[src/rtl/camera_cfg_pkg.sv]
// camera_cfg_pkg: shared types and constants for the camera configuration sequencer.
package camera_cfg_pkg;
    typedef enum logic [2:0] {
        S_IDLE,
        S_FETCH,
        S_ISSUE,
        S_WAIT_BUSY_LO,
        S_ADVANCE,
        S_DELAY,
        S_DONE,
        S_ERROR
    } cfg_state_t;

    typedef struct packed {
        logic [7:0] reg_addr;
        logic [7:0] reg_data;
    } cfg_entry_t;

    localparam logic [15:0] CFG_END            = 16'hFFFF;
    localparam logic [15:0] CFG_DELAY          = 16'hFFF0;
    localparam logic [7:0]  DEFAULT_SLAVE_ADDR = 8'h42;
endpackage

[src/rtl/camera_config_rom.sv]
// camera_config_rom: camera register write list, index -> {reg, data}; CFG_DELAY marks a settle delay.
module camera_config_rom
    import camera_cfg_pkg::*;
#(
    parameter int NUM_REGS = 76
) (
    input  logic [7:0] i_index,
    output cfg_entry_t o_entry
);
    cfg_entry_t w_entry;

    always_comb begin
        case (i_index)
            8'd0:    w_entry = 16'h1280;
            8'd1:    w_entry = 16'h1101;
            8'd2:    w_entry = CFG_DELAY;
            8'd3:    w_entry = 16'h1204;
            8'd4:    w_entry = 16'h0C00;
            8'd5:    w_entry = 16'h3E00;
            8'd6:    w_entry = 16'h8C00;
            8'd7:    w_entry = 16'h0400;
            8'd8:    w_entry = 16'h4010;
            8'd9:    w_entry = 16'h3A04;
            8'd10:   w_entry = 16'h1438;
            8'd11:   w_entry = 16'h4FB3;
            8'd12:   w_entry = 16'h50B3;
            8'd13:   w_entry = 16'h5100;
            8'd14:   w_entry = 16'h523D;
            8'd15:   w_entry = 16'h53A7;
            8'd16:   w_entry = 16'h54E4;
            8'd17:   w_entry = 16'h589E;
            8'd18:   w_entry = 16'h3DC0;
            8'd19:   w_entry = 16'h1714;
            8'd20:   w_entry = 16'h1802;
            8'd21:   w_entry = 16'h3280;
            8'd22:   w_entry = 16'h1903;
            8'd23:   w_entry = 16'h1A7B;
            8'd24:   w_entry = 16'h030A;
            8'd25:   w_entry = 16'h0F41;
            8'd26:   w_entry = 16'h1E00;
            8'd27:   w_entry = 16'h330B;
            8'd28:   w_entry = 16'h3C78;
            8'd29:   w_entry = 16'h6900;
            8'd30:   w_entry = 16'h7400;
            8'd31:   w_entry = 16'hB084;
            8'd32:   w_entry = 16'hB10C;
            8'd33:   w_entry = 16'hB20E;
            8'd34:   w_entry = 16'hB380;
            8'd35:   w_entry = 16'h7A20;
            8'd36:   w_entry = 16'h7B10;
            8'd37:   w_entry = 16'h7C1E;
            8'd38:   w_entry = 16'h7D35;
            8'd39:   w_entry = 16'h7E5A;
            8'd40:   w_entry = 16'h7F69;
            8'd41:   w_entry = 16'h8076;
            8'd42:   w_entry = 16'h8180;
            8'd43:   w_entry = 16'h8288;
            8'd44:   w_entry = 16'h838F;
            8'd45:   w_entry = 16'h8496;
            8'd46:   w_entry = 16'h85A3;
            8'd47:   w_entry = 16'h86AF;
            8'd48:   w_entry = 16'h87C4;
            8'd49:   w_entry = 16'h88D7;
            8'd50:   w_entry = 16'h89E8;
            8'd51:   w_entry = 16'h13E0;
            8'd52:   w_entry = 16'h0000;
            8'd53:   w_entry = 16'h1000;
            8'd54:   w_entry = 16'h0D40;
            8'd55:   w_entry = 16'h1418;
            8'd56:   w_entry = 16'hA505;
            8'd57:   w_entry = 16'hAB07;
            8'd58:   w_entry = 16'h2495;
            8'd59:   w_entry = 16'h2533;
            8'd60:   w_entry = 16'h26E3;
            8'd61:   w_entry = 16'h9F78;
            8'd62:   w_entry = 16'hA068;
            8'd63:   w_entry = 16'hA103;
            8'd64:   w_entry = 16'hA6D8;
            8'd65:   w_entry = 16'hA7D8;
            8'd66:   w_entry = 16'hA8F0;
            8'd67:   w_entry = 16'hA990;
            8'd68:   w_entry = 16'hAA94;
            8'd69:   w_entry = 16'h13E5;
            8'd70:   w_entry = 16'h6B0A;
            8'd71:   w_entry = 16'h2A00;
            8'd72:   w_entry = 16'h2B00;
            8'd73:   w_entry = 16'h9200;
            8'd74:   w_entry = 16'h9300;
            8'd75:   w_entry = 16'h7135;
            default: w_entry = CFG_END;
        endcase
    end

    assign o_entry = (int'(i_index) >= NUM_REGS) ? CFG_END : w_entry;
endmodule

[src/rtl/camera_config_sequencer.sv]
// camera_config_sequencer: walks the camera register table and hands each write to the SCCB controller.
// Optional per-handshake watchdog is built when CAM_CFG_WATCHDOG_EN is defined.
module camera_config_sequencer
    import camera_cfg_pkg::*;
#(
    parameter logic [7:0] SLAVE_ADDR     = DEFAULT_SLAVE_ADDR,
    parameter int         NUM_REGS       = 76,
    parameter int         DELAY_CYCLES   = 1_000_000,
    parameter int         TIMEOUT_CYCLES = 2**21
) (
    input  logic       clk,
    input  logic       reset,
    input  logic       cfg_start,
    input  logic       sccb_busy,
    output logic       sccb_start,
    output logic [7:0] sccb_address,
    output logic [7:0] sccb_command,
    output logic [7:0] sccb_data,
    output logic       sccb_increment_done,
    output logic       cfg_busy,
    output logic       cfg_done,
    output logic       cfg_error,
    output logic [7:0] cfg_index
);
    localparam int DW = $clog2(DELAY_CYCLES + 1);

    if (NUM_REGS > 255 || DELAY_CYCLES < 1 || TIMEOUT_CYCLES < 1) begin : g_param_check
        $error("camera_config_sequencer: NUM_REGS must be <= 255 and cycle counts >= 1");
    end

    cfg_state_t    r_state, w_next;
    cfg_entry_t    w_entry;
    logic [7:0]    r_index, r_command, r_data;
    logic [DW-1:0] r_dcnt;
    logic          r_start, r_inc_done, r_busy, r_done;
    logic          w_restart, w_handshake, w_timeout;

    camera_config_rom #(.NUM_REGS(NUM_REGS)) u_rom (
        .i_index (r_index),
        .o_entry (w_entry)
    );

    assign w_restart   = (r_state inside {S_IDLE, S_DONE, S_ERROR}) && cfg_start;
    assign w_handshake = (r_state == S_ISSUE) || (r_state == S_WAIT_BUSY_LO);

    always_comb begin
        w_next = r_state;
        case (r_state)
            S_IDLE, S_DONE, S_ERROR: w_next = cfg_start ? S_FETCH : r_state;
            S_FETCH:        w_next = (w_entry == CFG_END) ? S_DONE : (w_entry == CFG_DELAY) ? S_DELAY : S_ISSUE;
            S_ISSUE:        w_next = sccb_busy ? S_WAIT_BUSY_LO : S_ISSUE;
            S_WAIT_BUSY_LO: w_next = sccb_busy ? S_WAIT_BUSY_LO : S_ADVANCE;
            S_ADVANCE:      w_next = S_FETCH;
            S_DELAY:        w_next = (r_dcnt == DW'(DELAY_CYCLES - 1)) ? S_ADVANCE : S_DELAY;
            default:        w_next = S_IDLE;
        endcase
        if (w_timeout) w_next = S_ERROR;
    end

`ifdef CAM_CFG_WATCHDOG_EN
    localparam int TW = $clog2(TIMEOUT_CYCLES + 1);
    logic [TW-1:0] r_wdog;
    logic          r_error;

    assign w_timeout = w_handshake && (r_wdog == TW'(TIMEOUT_CYCLES - 1));
    assign cfg_error = r_error;

    // Restarts on every state change so each handshake wait gets the full budget.
    always_ff @(posedge clk) begin
        if (reset) begin
            r_wdog  <= '0;
            r_error <= 1'b0;
        end else begin
            r_wdog  <= (w_next != r_state || !w_handshake) ? '0 : r_wdog + 1'b1;
            r_error <= !w_restart && (r_error || w_next == S_ERROR);
        end
    end
`else
    assign w_timeout = 1'b0;
    assign cfg_error = 1'b0;
`endif

    // Outputs are registered from the next state so they change together with the state.
    always_ff @(posedge clk) begin
        if (reset) begin
            r_state    <= S_IDLE;
            r_index    <= 8'd0;
            r_command  <= 8'd0;
            r_data     <= 8'd0;
            r_start    <= 1'b0;
            r_inc_done <= 1'b1;
            r_busy     <= 1'b0;
            r_done     <= 1'b0;
            r_dcnt     <= '0;
        end else begin
            r_state    <= w_next;
            r_index    <= w_restart ? 8'd0 : (r_state == S_ADVANCE) ? r_index + 8'd1 : r_index;
            r_command  <= (r_state == S_FETCH && w_next == S_ISSUE) ? w_entry.reg_addr : r_command;
            r_data     <= (r_state == S_FETCH && w_next == S_ISSUE) ? w_entry.reg_data : r_data;
            r_start    <= (w_next == S_ISSUE);
            r_inc_done <= (w_next == S_ISSUE) ? 1'b0 : (w_next inside {S_ADVANCE, S_IDLE, S_DONE, S_ERROR}) ? 1'b1 : r_inc_done;
            r_busy     <= !(w_next inside {S_IDLE, S_DONE, S_ERROR});
            r_done     <= !w_restart && (r_done || w_next == S_DONE);
            r_dcnt     <= (r_state == S_DELAY) ? r_dcnt + 1'b1 : '0;
        end
    end

    assign sccb_start          = r_start;
    assign sccb_address        = SLAVE_ADDR;
    assign sccb_command        = r_command;
    assign sccb_data           = r_data;
    assign sccb_increment_done = r_inc_done;
    assign cfg_busy            = r_busy;
    assign cfg_done            = r_done;
    assign cfg_index           = r_index;
endmodule
[config.mk]
export PLATFORM = ihp-sg13g2
export DESIGN_NAME = camera_config_sequencer
export DESIGN_NICKNAME = d
export VERILOG_FILES = /design/src/rtl/camera_cfg_pkg.sv /design/src/rtl/camera_config_rom.sv /design/src/rtl/camera_config_sequencer.sv
export SDC_FILE = /design/constraint.sdc
export NUM_CORES = 1
export LEC_CHECK = 0
export BUFFER_PORTS_ARGS = -buffer_cell sg13g2_buf_2
export CAP_MARGIN = 25
export CORE_UTILIZATION = 28
export CTS_CLUSTER_SIZE = 5
export DETAILED_ROUTE_END_ITERATION = 8
export PLACE_DENSITY_LB_ADDON = 0.25
export SLEW_MARGIN = 10
export SYNTH_ARGS = -nofsm -noshare
export SYNTH_HDL_FRONTEND = slang
export SYNTH_SLANG_ARGS = --single-unit
[constraint.sdc]
create_clock -name clk -period 1.5 [get_ports clk]
set_input_delay 0.15 -clock clk [delete_from_list [all_inputs] [get_ports clk]]
set_output_delay 0.15 -clock clk [all_outputs]
set_load 0.02 [all_outputs]
* Word level (Yosys, flattened, before mapping) *
Memories as Yosys holds them, arrays and structs flattened. A register that Yosys moved wholly into a read port is not among the register bits.
Cells that the tools add are included.

cells by class
  $add $sub $neg = 2
  eq/ne operators = 14
  magnitude comparators = 1
  bitwise gates (word level) = 1
  muxes and demuxes = 13
  reductions and logical operators = 15

operators by type and width
  operator                 count
  $eq A16 B16 Y1 const B   2
  $mux W16                 2
  $eq A3 B3 Y1 const B     7
  $add A20 B1 Y20 const B  1
  $eq A20 B20 Y1 const B   1
  $pmux W3 S6              1
  $mux W7                  2
  $mux W3                  4
  $eq A3 B2 Y1 const B     3
  $add A8 B1 Y8 const B    1
  $ge A8 B7 Y1 const B     1
  $logic_not A3 Y1         2
  $reduce_bool A3 Y1       2
  $mux W1                  4
  $reduce_bool A4 Y1       1
  $reduce_or A2 Y1         2
  $eq A3 B1 Y1 const B     1
  $logic_and A1 B1 Y1      3
  $reduce_or A3 Y1         1
  $logic_not A1 Y1         2
  $reduce_bool A2 Y1       1
  $logic_or A1 B1 Y1       1
  $not A1 Y1               1

storage, ports and cells
  memories kept = 1
  flip-flop bits (word level) = 51
  output and inout bits = 37
  memory bits (read-only) = 2,048
  bits of input ports = 4

memories
  name              words  width  rd ports  clocked after Yosys merged registers in  wr ports  line                     text
  (name not given)  128    16     1         1                                        0         camera_config_rom.sv:13  case (i_index)

* Depth between registers and ports, before layout *
Gate-level depths: netlist of run 1.

  word-level depth = 10
  gate-level depth with buffers = 12
  gate-level depth less buffers = 8

* Cells and area by module *
A second synthesis of run 1 with hierarchy kept.

unflattened totals
  cell total of the unflattened synthesis = 597
  area, all modules = 7,725.2 um^2

by module, submodules not included
  module                   area an instance (um^2)  cells each  instances
  camera_config_sequencer  4,470.7                  266         1
  camera_config_rom        3,254.5                  331         1

* Worst setup path before layout of run 1 *
Ideal clock, no wire load.

  kind = register to register
  start = register r_index[1], in the netlist cfg_index[1]
  end = register (tool-made name)
  data required time = 1.362 ns
  library setup time = 0.138 ns
  path slack = -0.083 ns
  arrival = 1.445 ns
  cell stages (with the launch flop) = 11
  buffers on the path = 3
  cells stage by stage = dfrbpq_1 buf_8 and3_1 and3_1 buf_4 nand3_1 buf_1 a221oi_1 a21oi_1 or4_1 a221oi_1

RTL lines
  element                 line                           text
  from (decl)             camera_config_sequencer.sv:33  logic [7:0] r_index, r_command, r_data;
  from (signal assigned)  camera_config_sequencer.sv:97  r_index <= w_restart ? 8'd0 : (r_state == S_ADVANCE) ? r_index + 8'd1 : r_index;

==> impl_metrics.ini, run 1 <==
[min_path]
hold_path_depth = 3
hold_class = in -> reg
hold_start = reset
holdPathEnd = sccb_command[1]

[pwr]
switching_power_mw = 1.03
max-vdd-ir-drop_mv = 7.03
p_seq_share_pct = 45.8
powerDensity_nw_per_um2 = 351
combPwrFrac_pct = 10.4
leakage_nw = 1370
p_int_mw = 4.35
power.share.clock_pct = 43.8
swShare_pct = 19.1

[final_layout]
drive_above_1_share_pct = 20.2
num_antenna_cells = 0
area_growth_pct = 50.5
fin_cells = 1246
fin_util_pct = 42.7
fin_nets = 1239

[sta]
slew_violations = 0
drv_fanout = 1
final-hold-violation-count = 0
worst_clock_skew_ns = 0.0249
post-route-period-util_pct = 116
worst_slew_pin_slew_ns = 0.282
fmax_mhz = 574
setup_viol = 31
rsz0062_at_grt = true
slew_headroom_pct = 88.8
setup_slack_ns = -0.242
fin_crit_ns = 1.74

[detailed_routing]
dr.pass1.iters = 5
wl_per_cell_um = 27.4
via_count = 7516
ant_nets = 0
first_iter_violations = 672
routed-wl-metal3_um = 15300
drc_errors = 0
wl_metal2_um = 15600
avgViaCountPerCell = 6.03
wl_um = 34200
wl_metal4_um = 3220

[critical_path]
cp.arrival_ns = 1.89
timing.rr.start = r_state[0]
cp-startpoint = r_state[0]
startpoint_type = register
required_ns = 1.64
ff2ff_path_depth = 11
end_kind = register
critPathKind = reg -> reg
r2r_slack_ns = -0.24
path_max_fanout = 5

[synth]
postSynthCellCount = 777
ys.flop_type = dfrbpq_1
synthTopCellsByCount = nor2_1 (82), o21ai_1 (68), dfrbpq_1 (67)
ys_ff_latch = 67
mappedNetlistArea_um2 = 10200
ys_warn_count = 1
synth_top_area_share_pct = 32.2
synth_most_common_cell = nor2_1
postSynthAreaPerCell_um2 = 13.1
synthTopCellsByArea = dfrbpq_1 (32%), o21ai_1 (6.1%), nor2_1 (5.8%), a221oi_1 (5.7%), a21oi_1 (4.7%)
synthDistinctLibCells = 39
ys_seq_area_share_pct = 32.2
synth_top_area_cell = dfrbpq_1

[global_route]
overflow = 0
grt_max_degree = 17
grt_pass1_vias = 7253
grt_pass1_wl_um = 50200
grt_use_total_pct = 8.74
antenna_found_initial = 0

[job]
maxCapViolations = 0

[clock_network]
clkLatencyLatePin_ns = 0.31
clkSlewWorstSetupHoldPaths_ns = 0.03
htreeDepth = 4
cts_root_buf = buf_8
holdBufCountCts = 0
clock_sinks = 67
cts_buffers = 17
cts_max_path_buffers = 2
cts_tree = done

[place]
numPortBuffers = 31
dp_hpwl_um = 27000
gp_congestion = 0.593
placed_cells = 1154

[status]
status = finished, violations left
violations = max-fanout violations, negative setup slack

[floorplanning]
die_area_um2 = 51000
initial_core_util_pct = 28.4
core_area_um2 = 35900
die_y_um = 226
die_w_um = 226
num_rows = 50
io_pins = 41
nWellTaps = 0
placed cells by master (no fill, tap or decap), types with 8 or more instances in the layout:
cell type  instances
a221oi_1          40
nor2b_1           11
buf_8             37
o21ai_1           68
nand2b_1          21
nor3_2            10
nand4_1           25
inv_1             56
and2_1            19
nor2_2            10
nand2_2           10
nand2_1           45
buf_1            272
nor2_1            76
dfrbpq_1          61
nand3_1           38
nor4_1             8
nor3_1            23
buf_2            109
a21oi_1           48
xnor2_1           19
xor2_1            11
tiehi             69
a21oi_2           10
a22oi_1           27
buf_4             19
buf_16            21
a21o_1            17
power by group through the flow:
stage | sequential [mW] | clock (mW) | combinational [mW]
detailed placement | 2.48 | 0 | 0.405
global placement | 2.48 | 0 | 0.405
global route | 2.46 | 2.52 | 0.603
CTS | 2.46 | 2.40 | 0.506
floorplan | 2.50 | 0 | 0.230
finish | 2.46 | 2.36 | 0.560
worst max-delay path, cell delays in order, from the launching register on:
cell	delay, ns
dfrbpq_2	0.20
nor2_2	0.15
nand3_1	0.12
buf_4	0.12
buf_1	0.08
nor3_2	0.12
buf_1	0.11
buf_1	0.11
nor3_2	0.08
nor4_1	0.25
nor3_2	0.10
a22oi_1	0.14
logic make-up after synthesis:
logic type / Yosys count / synth area share [%]
AO/OA/AOI/OAI: 212 / 22.4
XOR/XNOR: 30 / 4.27
buffers and inverters: 122 / 9.83
flip-flops: 67 / 32.2
multiplexers: 7 / 1.25
other: 2 / 0.142
AND/OR/NAND/NOR: 337 / 29.9
timing repair:
item / CTS / global route
pin swaps: 67 / 57
gates resized for setup: 83 / 44
endpoints found under the setup margin: 33 / 36
hold endpoints to repair: 0 / 0
setup buffers: 50 / 19
worst max-delay path by stage:
stage	end	slack [ns]
2_1_floorplan	register	0.0006
3_3_place_gp	register	-0.28
3_5_place_dp	register	-0.36
4_1_cts	register	-0.16
5_1_grt	register	-0.38
6_report	register	-0.24
layout make-up:
type / instances / area [µm²]
clock inverter: 13 / 70.8
clock buffer: 17 / 749
fill: 2329 / 20600
multi-input combinational: 586 / 6090
tie: 76 / 552
timing repair buffer: 441 / 4310
inverter: 46 / 259
sequential: 67 / 3290
through the flow:
stage / hold slack, ns / setup WS [ns] / cell area, µm² / power [mW] / TNS (ns)
after floorplan: 0.281 / 0.000555 / 10700 / 2.73 / 0
after global placement: 0.292 / -0.280 / 13300 / 2.89 / -4.50
after detailed placement: 0.292 / -0.363 / 13300 / 2.89 / -5.99
after CTS: 0.173 / -0.155 / 15000 / 5.37 / -2.84
after global routing: 0.165 / -0.381 / 15300 / 5.58 / -8.37
final: 0.184 / -0.242 / 15300 / 5.38 / -3.90
per-layer routing:
| layer | share of wire [%] | global-route usage (%) |
|---|---|---|
| Metal2 | 46 | 21.0 |
| Metal3 | 45 | 14.0 |
| Metal4 | 9.4 | 0.791 |
| Metal5 | 0.21 | 0 |
Power figures use the tool's default switching activity.
==> run 2, diff against run 1 <==
Settings changed: SETUP_SLACK_MARGIN from default to 0.2.
==> run 2 against run 1 <==
The run still ends with max-fanout violations, negative setup slack unresolved. Flip-flop and latch count is the same. Via count grew 1.7%. Utilization grew 0.13 points. Wire length shrank 1.1%. Critical path depth shrank 1. Critical path type unchanged. Largest cell class unchanged.
==> impl_metrics.ini, run 2 (same netlist as run 1, synthesis figures left out) <==
[status]
violations = max-fanout violations, negative setup slack
status = finished, violations left

[final_layout]
fin_nets = 1265
final_cell_mix = buf_1 (295), buf_2 (123), nor2_1 (72)
num_antenna_cells = 0
fin_util_pct = 42.8
mostFrequentLayoutCell = buf_1
drive_above_1_share_pct = 21.8
area_growth_pct = 51.0
fin_area_um2 = 15400

[critical_path]
max_stage_delay_ns = 0.23
cp.arrival_ns = 1.92
required_ns = 1.69
r2r_slack_ns = -0.23
critPathBufInv = 3
crit_family = simple AND/OR/NAND/NOR gates
end_kind = register
cpMaxStageDelayCell = xnor2_1
critPathKind = reg -> reg
crit_path_cell_trace = and3_1 -> buf_1 -> and3_2 -> buf_8 -> nand3_1 -> xnor2_1 -> o21ai_1 -> buf_1 -> a221oi_1 -> a21o_1
path_max_fanout = 5
startpoint_type = register
cp_common_cell = buf_1

[job]
maxCapViolations = 0

[floorplanning]
core_area_um2 = 35900
num_rows = 50
initial_core_util_pct = 28.4
io_pins = 41
die_area_um2 = 51000
nWellTaps = 0
die_y_um = 226
die_w_um = 226

[clock_network]
clkSlewWorstSetupHoldPaths_ns = 0.03
cts_tree = done
clock_sinks = 67
cts_max_path_buffers = 2
clkLatencyLatePin_ns = 0.31
htreeDepth = 4
cts_root_buf = buf_8
cts_buffers = 17
holdBufCountCts = 0

[min_path]
hold_class = in -> reg

[sta]
worst_clock_skew_ns = 0.0313
setup_viol = 32
setup_slack_ns = -0.228
final-hold-violation-count = 0
fin_crit_ns = 1.73
worst_slew_pin_slew_ns = 0.252
slew_violations = 0
fmax_mhz = 579
slew_headroom_pct = 89.9
whs_ns = 0.174
post-route-period-util_pct = 115
rsz0062_at_grt = true
drv_fanout = 1

[pwr]
power.share.clock_pct = 44.4
combPwrFrac_pct = 9.0
powerDensity_nw_per_um2 = 344
finalPower_mw = 5.29
p_seq_share_pct = 46.6
p_int_mw = 4.29
leakage_nw = 1370
max-vdd-ir-drop_mv = 8.52
swShare_pct = 18.8
switching_power_mw = 0.997

[detailed_routing]
avgViaCountPerCell = 6.01
wl_um = 33800
wl_per_cell_um = 26.5
first_iter_violations = 736
drc_errors = 0
ant_nets = 0
via_count = 7645
dr.pass1.iters = 5

[global_route]
grt_use_total_pct = 8.70
overflow = 0
antenna_found_initial = 0
grt_max_degree = 17
grt_pass1_wl_um = 50500
grt_pass1_vias = 7429

[place]
gp_congestion = 0.587
dp_hpwl_um = 26600
place_ws_ns = -0.295
numPortBuffers = 31
place_area_um2 = 13200
run 2: path summary, 6_finish.rpt:
check                    start      endpoint  depth (start not counted)
setup reg to reg  cfg_index[0]      register                         10
hold reg to reg   sccb_data[1]  sccb_data[1]                          2
hold / removal           reset  sccb_data[2]                          3
setup / recovery  cfg_index[0]      register                         10
run 2: power by group through the flow:
stage	Clock, mW	Combinational [mW]	Sequential (mW)
finish	2.35	0.479	2.46
global route	2.53	0.515	2.46
detailed placement	0	0.382	2.49
CTS	2.41	0.424	2.46
global placement	0	0.386	2.48
floorplan	0	0.243	2.50
run 2: metrics by stage:
stage,std cells,TNS [ns]
final,1273,-3.59
after global routing,1273,-5.35
after CTS,1246,-2.34
after detailed placement,1148,-5.56
after global placement,1147,-5.84
after floorplan,851,0
run 2: what timing repair did:
action / 4_1_cts / 5_1_grt
pin swaps: 53 / 50
setup buffers: 67 / 27
gates resized for setup: 80 / 54
setup endpoints to repair: 47 / 57
run 2: layout make-up:
type                            count  area [µm²]
Inverter                           46         265
Timing Repair Buffer              467        4270
Sequential cell                    67        3300
Multi-Input combinational cell    586        6170
Clock inverter                     13        70.8
Clock buffer                       18         757
Tie cell                           76         552
Fill cell                        2298       20500
run 2: per-layer routing:
layer   vias to the layer above  wire, µm  global-route usage (%)
Metal1                     3723         -                       -
Metal2                     3448     15300                    20.5
Metal3                      458     15200                    14.2
Metal4                       16      3180                   0.825
Metal5                        -       143                  0.0272
run 2: tightest hold or removal path: cells and delay by family:
| kind | cells | cell delay (ns) |
|---|---|---|
| buf+inv | 2 | 0.23 |
| simple gates | 1 | 0.07 |
==> run 3, diff against run 2 <==
Settings changed: CTS_BUF_LIST from default to sg13g2_buf_16.
==> run 3 against run 2 <==
The run still ends with max-fanout violations, negative setup slack unresolved. First-iteration DRC count increased by 2.4%. Non-clock buffer count up 4. Critical path depth increased by 3. Final area is 0.81% higher. Flip-flop and latch count stayed put. Power is 0.49% higher. Utilization is 0.35 points higher. Register-to-register slack got worse by 0.03 ns.
==> impl_metrics.ini, run 3 (same netlist as run 1, synthesis figures left out) <==
[pwr]
powerDensity_nw_per_um2 = 343
leakage_nw = 1360
max-vdd-ir-drop_mv = 9.88

[status]
status = finished, violations left
violations = max-fanout violations, negative setup slack

[place]
gp_congestion = 0.587
numPortBuffers = 31
place_ws_ns = -0.295
dp_hpwl_um = 26600

[detailed_routing]
first_iter_violations = 754
wl_um = 34100
wl_metal2_um = 15800
routed-wl-metal3_um = 15200
via_count = 7681
wl_metal4_um = 2990
drc_errors = 0
avgViaCountPerCell = 6.01
dr.pass1.iters = 5
ant_nets = 0
wl_per_cell_um = 26.7

[floorplanning]
initial_core_util_pct = 28.4
nWellTaps = 0
num_rows = 50
die_w_um = 226
die_area_um2 = 51000
die_y_um = 226
core_area_um2 = 35900
io_pins = 41

[sta]
fmax_mhz = 568
slew_headroom_pct = 88.0
worst_clock_skew_ns = 0.0370
worst_slew_pin_slew_ns = 0.302
finalSetupTns_ns = -3.95
setup_viol = 33
fin_crit_ns = 1.76
rsz0062_at_grt = true
post-route-period-util_pct = 117
whs_ns = 0.254
drv_fanout = 1
final-hold-violation-count = 0
slew_violations = 0
setup_slack_ns = -0.262

[final_layout]
area_growth_pct = 52.2
final_cell_mix = buf_1 (293), buf_2 (126), nor2_1 (73)
mostFrequentLayoutCell = buf_1
num_antenna_cells = 0
fin_nets = 1269
drive_above_1_share_pct = 22.2

[global_route]
overflow = 0
grt_pass1_wl_um = 50500
antenna_found_initial = 0
grt_pass1_vias = 7389
grt_use_total_pct = 8.68
grt_max_degree = 17

[critical_path]
ff2ff_path_depth = 13
critPathKind = reg -> reg
cp.arrival_ns = 1.87
path_max_fanout = 3
required_ns = 1.60
startpoint_type = register
end_kind = register

[clock_network]
htreeDepth = 4
cts_max_path_buffers = 2
cts_buffers = 17
clock_sinks = 67
cts_tree = done
cts_root_buf = buf_16
clkSlewWorstSetupHoldPaths_ns = 0.02
clkLatencyLatePin_ns = 0.24

[job]
maxCapViolations = 0

[min_path]
hold_path_depth = 3
hold_class = in -> reg
run 3: per-layer routing:
layer   vias to the layer above  GRT usage, %  share of wire [%]
Metal1                     3729             -                  -
Metal5                        -             0               0.55
Metal3                      430          14.1                 44
Metal2                     3501          20.6                 46
Metal4                       21         0.713                8.8
run 3: layout make-up:
class | count | area, µm²
flip-flops and latches | 67 | 3300
clock inverters | 14 | 76.2
clock buffers | 17 | 771
inverters | 46 | 269
multi-input cells | 586 | 6170
tie cells | 76 | 552
repair buffers | 471 | 4370
fillers | 2276 | 20400
run 3: worst max-delay path, stage by stage (launching register included):
cell and delay, ns:
dfrbpq_1 0.18, and3_1 0.15, buf_1 0.09, nand3_1 0.15, buf_2 0.15, buf_1 0.08
o21ai_1 0.08, buf_2 0.10, a21oi_2 0.08, buf_2 0.10, buf_1 0.07, a221oi_1 0.21
and2_1 0.15, a22oi_1 0.07
run 3: final timing paths:
check                       to    startpoint  slack [ns]
setup reg to reg      register  cfg_index[2]       -0.26
setup / recovery      register  cfg_index[2]       -0.26
hold / removal    sccb_data[2]         reset        0.25
hold reg to reg   sccb_data[1]  sccb_data[1]        0.29
run 3: repair_timing:
| action | 4_1_cts | 5_1_grt |
|---|---|---|
| gates resized for setup | 65 | 82 |
| setup buffers | 59 | 39 |
| hold buffers | 0 | 0 |
| endpoints found under the hold margin | 0 | 0 |
| pin swaps | 48 | 58 |
| setup endpoints to repair | 47 | 59 |
run 3: report_power, final:
part	internal [mW]	switching (mW)
Sequential	2.46	0.0115
Clock	1.66	0.718
Combinational	0.204	0.266
run 3: metrics by stage:
step	instances	power [mW]	cell area, µm²	utilization (%)
3_3_place_gp	1147	2.87	13200	36.7
2_1_floorplan	851	2.74	10900	-
3_5_place_dp	1148	2.87	13200	36.7
5_1_grt	1277	5.53	15500	43.2
6_report	1277	5.32	15500	43.2
4_1_cts	1238	5.31	14800	41.2
